### config.mk
export PLATFORM = asap7
export DESIGN_NAME = mem_port_arbiter
export DESIGN_NICKNAME = d
export VERILOG_FILES = /design/src/rtl/mem_port_arbiter.sv
export SDC_FILE = /design/constraint.sdc
export NUM_CORES = 1
export LEC_CHECK = 0
export ABC_AREA = 1
export BUFFER_PORTS_ARGS = -buffer_cell BUFx2_ASAP7_75t_R
export CORE_ASPECT_RATIO = 0.5
export CORE_MARGIN = 1.2
export CORE_UTILIZATION = 40
export CORNER = TC
export DETAILED_ROUTE_END_ITERATION = 12
export PLACE_DENSITY = 0.71
export REMOVE_ABC_BUFFERS = 1
export SETUP_SLACK_MARGIN = 5.0
export SYNTH_ARGS = -nofsm -noshare
export SYNTH_HDL_FRONTEND = slang
export SYNTH_SLANG_ARGS = --single-unit
### constraint.sdc
# times in ps, capacitances in fF
create_clock -name clk -period 270 [get_ports clk]
set_input_delay 54 -clock clk [delete_from_list [all_inputs] [get_ports clk]]
set_output_delay 54 -clock clk [all_outputs]
set_load 1 [all_outputs]
### src/rtl/mem_port_arbiter.sv
// Arbitrates the single-port unified memory between instruction fetch and the
// MEM stage: a four-state IDLE/ISSUE/WAIT/RESP sequencer with a fetch-starvation limit.
module mem_port_arbiter #(
  parameter int ADDR_W     = 16,
  parameter int DATA_W     = 16,
  parameter int MEM_LAT    = 1,
  parameter int MAX_STREAK = 3
) (
  input  logic              clk,
  input  logic              rst,
  input  logic              halt_program,
  input  logic              if_req,
  input  logic [ADDR_W-1:0] if_addr,
  output logic              if_ack,
  output logic [DATA_W-1:0] if_rdata,
  input  logic              ms_req,
  input  logic              ms_we,
  input  logic [ADDR_W-1:0] ms_addr,
  input  logic [DATA_W-1:0] ms_wdata,
  output logic              ms_ack,
  output logic [DATA_W-1:0] ms_rdata,
  output logic              mem_en,
  output logic              mem_we,
  output logic [ADDR_W-1:0] mem_addr,
  output logic [DATA_W-1:0] mem_wdata,
  input  logic [DATA_W-1:0] mem_rdata,
  output logic              busy
);

  localparam int CNT_W    = $clog2(MEM_LAT + 1);
  localparam int STREAK_W = (MAX_STREAK < 1) ? 1 : $clog2(MAX_STREAK + 1);
  localparam logic [CNT_W-1:0]    LAST_WAIT  = CNT_W'(MEM_LAT - 1);
  localparam logic [STREAK_W-1:0] STREAK_MAX = STREAK_W'(MAX_STREAK);

  typedef enum logic [1:0] {IDLE, ISSUE, WAIT, RESP} state_t;

  state_t              state_q, state_d;
  logic [CNT_W-1:0]    wait_cnt_q, wait_cnt_d;
  logic [STREAK_W-1:0] streak_q, streak_d;
  logic                win_ms_q, win_ms_d;
  logic                we_q, we_d;
  logic [ADDR_W-1:0]   addr_q, addr_d;
  logic [DATA_W-1:0]   wdata_q, wdata_d;
  logic                mem_en_q, mem_en_d;
  logic                mem_we_q, mem_we_d;
  logic                if_ack_q, if_ack_d;
  logic                ms_ack_q, ms_ack_d;
  logic [DATA_W-1:0]   if_rdata_q, if_rdata_d;
  logic [DATA_W-1:0]   ms_rdata_q, ms_rdata_d;
  logic                busy_q, busy_d;
  logic                grant_ms;

  always_comb begin
    state_d    = state_q;
    wait_cnt_d = wait_cnt_q;
    streak_d   = streak_q;
    win_ms_d   = win_ms_q;
    we_d       = we_q;
    addr_d     = addr_q;
    wdata_d    = wdata_q;
    mem_en_d   = 1'b0;
    mem_we_d   = 1'b0;
    if_ack_d   = 1'b0;
    ms_ack_d   = 1'b0;
    if_rdata_d = if_rdata_q;
    ms_rdata_d = ms_rdata_q;
    // MEM wins unless fetch has already waited out a full streak of MEM grants
    grant_ms   = ms_req && !(if_req && (streak_q == STREAK_MAX));

    case (state_q)
      IDLE: begin
        if (!halt_program && (if_req || ms_req)) begin
          state_d  = ISSUE;
          win_ms_d = grant_ms;
          we_d     = grant_ms && ms_we;
          addr_d   = grant_ms ? ms_addr : if_addr;
          wdata_d  = grant_ms ? ms_wdata : '0;
          mem_en_d = 1'b1;
          mem_we_d = grant_ms && ms_we;
          if (grant_ms && if_req)
            streak_d = (streak_q == STREAK_MAX) ? streak_q : streak_q + 1'b1;
          else
            streak_d = '0;
        end
      end
      ISSUE: begin
        state_d    = WAIT;
        wait_cnt_d = '0;
      end
      WAIT: begin
        if (wait_cnt_q == LAST_WAIT) begin
          state_d    = RESP;
          wait_cnt_d = '0;
          if (win_ms_q) begin
            ms_ack_d   = 1'b1;
            ms_rdata_d = we_q ? '0 : mem_rdata;
          end else begin
            if_ack_d   = 1'b1;
            if_rdata_d = mem_rdata;
          end
        end else begin
          wait_cnt_d = wait_cnt_q + 1'b1;
        end
      end
      RESP:    state_d = IDLE;
      default: state_d = IDLE;
    endcase

    busy_d = (state_d != IDLE);
  end

  always_ff @(posedge clk or negedge rst) begin
    if (!rst) begin
      state_q    <= IDLE;
      wait_cnt_q <= '0;
      streak_q   <= '0;
      win_ms_q   <= 1'b0;
      we_q       <= 1'b0;
      addr_q     <= '0;
      wdata_q    <= '0;
      mem_en_q   <= 1'b0;
      mem_we_q   <= 1'b0;
      if_ack_q   <= 1'b0;
      ms_ack_q   <= 1'b0;
      if_rdata_q <= '0;
      ms_rdata_q <= '0;
      busy_q     <= 1'b0;
    end else begin
      state_q    <= state_d;
      wait_cnt_q <= wait_cnt_d;
      streak_q   <= streak_d;
      win_ms_q   <= win_ms_d;
      we_q       <= we_d;
      addr_q     <= addr_d;
      wdata_q    <= wdata_d;
      mem_en_q   <= mem_en_d;
      mem_we_q   <= mem_we_d;
      if_ack_q   <= if_ack_d;
      ms_ack_q   <= ms_ack_d;
      if_rdata_q <= if_rdata_d;
      ms_rdata_q <= ms_rdata_d;
      busy_q     <= busy_d;
    end
  end

  assign mem_en    = mem_en_q;
  assign mem_we    = mem_we_q;
  assign mem_addr  = addr_q;
  assign mem_wdata = wdata_q;
  assign if_ack    = if_ack_q;
  assign ms_ack    = ms_ack_q;
  assign if_rdata  = if_rdata_q;
  assign ms_rdata  = ms_rdata_q;
  assign busy      = busy_q;

endmodule

==> reports/results.txt <==
Die X -> 19.0 um
clk_skew -> 3.84 ps
remaining routing DRC violations -> 0
Die Ht -> 10.7 um
Fin Setup TNS -> 0 ps
routed len/inst -> 1.57 um
Pwr Density -> 21,900 nW/um^2
Initial DRC Count -> 57
H-tree depth -> 3
Synth warnings -> 1
sequential area share after synthesis -> 51.6%
Tot Pwr -> 0.00157 W
core area -> 134 sq um
Critical Path AT -> 284 ps
fin cells -> 683
synth top area cells -> DFFASRHQNx1, OAI21x1, NAND2x1, INVx1, AND2x2
normalized max-slew margin -> 44.0%
GR Overflow Total -> 0
clock power share -> 15.3%
min cycle time layout -> 241 ps
min-delay worst type -> in -> async
IO buf count -> 138
combinational power share -> 46.8%
clk buf depth -> 2
Syn-to-layout area delta -> 30.2%
# IOs -> 139
M3 routed WL -> 484 um
type of origin of the critical path -> flop
setup ws final -> 29.0 ps
Cells after Synth -> 404
total CTS buffers -> 9
FMAX -> 4150 MHz
switching pwr -> 0.000606 W
Critical Path RT -> 314 ps
Core Rows -> 30
Detailed Place HPWL -> 822 um
worst slack, placed -> 27.3 ps
total wire length -> 1070 um
fin util -> 53.6%
hold_buf cts -> 0
clock root cell -> BUFx4
antenna viol nets, final -> 0
Worst VDD drop -> 8.45 mV
Max-Cap Viols -> 0
placed insts -> 667
synthesized flop and latch total -> 75
Synth area leader -> DFFASRHQNx1
CTS clk-pin slew, worst paths -> 23 ps
routability cong. -> 0.557
share of Yosys cell area claimed by the top area cell type -> 51.6%
count of different cell masters after synthesis -> 20
r2r setup slk -> 29 ps
Worst-Margin Slew -> 179 ps
RSZ-0062 raised after global routing -> no
global-route wire length before repair -> 1750 um
first drt pass iteration count -> 2
Routed M4 length -> 92 um
crit path kind -> reg -> reg
Tcrit/Tclk final -> 89.2%
CP max FO -> 19
cell-internal power -> 0.000961 W
Final Setup Violations -> 0
vias in the first global route -> 3,680
fin. max-slew vios -> 0
clk sink count -> 75
Crit. End Element -> flop
ANT cells -> 0
Clock Latency Late Sink -> 63 ps
CTS tree -> built
sequential fraction of design power -> 38.0%
Via Count -> 3,804
final net count -> 688
average cell area after synthesis -> 0.136 sq um
Fin. Hold Viols -> 0
share of layout cells above drive strength 1 -> 29.7%
# Post-CTS Setup Buffers -> 0
Avg Vias per Cell -> 5.57
GRT Total Usage -> 6.72%
Die Area -> 203 sq um
Initial Util -> 41.1%
leakage -> 46.2 nW
wire length on M2 -> 393 um
largest net degree at the start of global routing -> 76
Resized cells post-CTS -> 0
Net Sw Frac -> 38.7%
outcome -> completed
cell area after synthesis -> 55.1 sq um
area by class of cell:
| class | instances | area, sq um |
|---|---|---|
| Sequential cell | 75 | 28.4 |
| Inverter | 111 | 4.87 |
| Fill cell | 740 | 62.2 |
| Tie cell | 75 | 3.28 |
| Multi-Input combinational cell | 198 | 20.1 |
| Clock buffer | 14 | 1.78 |
| Timing Repair Buffer | 148 | 11.3 |
| Clock inverter | 2 | 0.160 |
| Tap cell | 60 | 1.75 |
metrics by stage:
stage / instance area (sq um) / hold slack, ps
floorplan: 56.7 / 32.8
global placement: 69.8 / 56.4
detailed placement: 69.8 / 56.7
CTS: 71.7 / 3.69
global route: 71.7 / 2.06
finish: 71.7 / 3.78
critical path, stage by stage, from the launching register on:
cell and delay, ps:
DFFASRHQNx1 73, NOR2x1 27, AOI21x1 42, NAND2x2 49
OAI21x1 24
logic make-up (layout without fill, tap and decap cells):
kind of cell	Yosys count	in the layout	share of synthesized area [%]
AO/OA/AOI/OAI	86	86	18.2
XOR/XNOR	1	1	0.291
buffers and inverters	130	275	11.7
flip-flops	75	75	51.6
other	1	75	0.0794
AND/OR/NAND/NOR	111	111	18.1
path summary, 6_finish.rpt:
path | start | end | depth (start not counted)
max | streak_q[0] | mem_wdata[15] | 4
min | rst | if_rdata[7] | 2
max reg2reg | streak_q[0] | mem_wdata[15] | 4
min reg2reg | if_rdata[4] | if_rdata[4] | 1
max in group asynchronous | rst | mem_addr[4] | 2
min in group clk | ms_wdata[14] | mem_wdata[14] | 3
power by group through the flow:
stage	combinational (W)	clock [W]	sequential (W)
after floorplan	0.000495	0	0.000606
after global placement	0.000738	0	0.000605
after detailed placement	0.000744	0	0.000606
after CTS	0.000747	0.000243	0.000596
after global routing	0.000785	0.000256	0.000604
final	0.000733	0.000239	0.000595
flip-flops by register name, summed over array words and instances (netlist names), 2 cells and up:
register   cells
state_q        2
mem_wdata     16
ms_rdata      16
streak_q       2
if_rdata      16
mem_addr      16
cells in the mapped netlist (all sizes together):
cell,instances
XNOR2,1
AND3,1
DFFASRHQN,75
INV,111
OR3,1
AND2,16
NOR3,2
OAI21,83
AO21,1
NOR2,6
NAND2,84
AOI21,2
TIEHI,1
OR2,1
BUF,19
metal layers:
layer	vias up	global-route usage [%]	share of wire, %
M5	0	3.43	9.3
M4	110	3.11	8.6
M6	0	0	0
M1	1527	-	-
M7	-	0	0
M2	1948	14.1	37
M3	219	12.5	45
cells in the final DEF (no fill, tap or decap):
cell         instances
DFFASRHQNx1         75
BUFx10               3
OAI21x1             83
NOR2x1               5
AOI21x1              2
BUFx4                9
INVx1              110
OR2x2                1
BUFx6f               6
INVx4                1
AND2x2              16
INVx2                1
INVx3                1
NOR2x2               1
BUFx8                1
NAND2x2              1
NOR3x1               2
OR3x1                1
AO21x1               1
TIEHIx1             75
BUFx3                4
NAND2x1             83
BUFx2              139
AND3x1               1
XNOR2x2              1
Power figures use the tool's default switching activity.
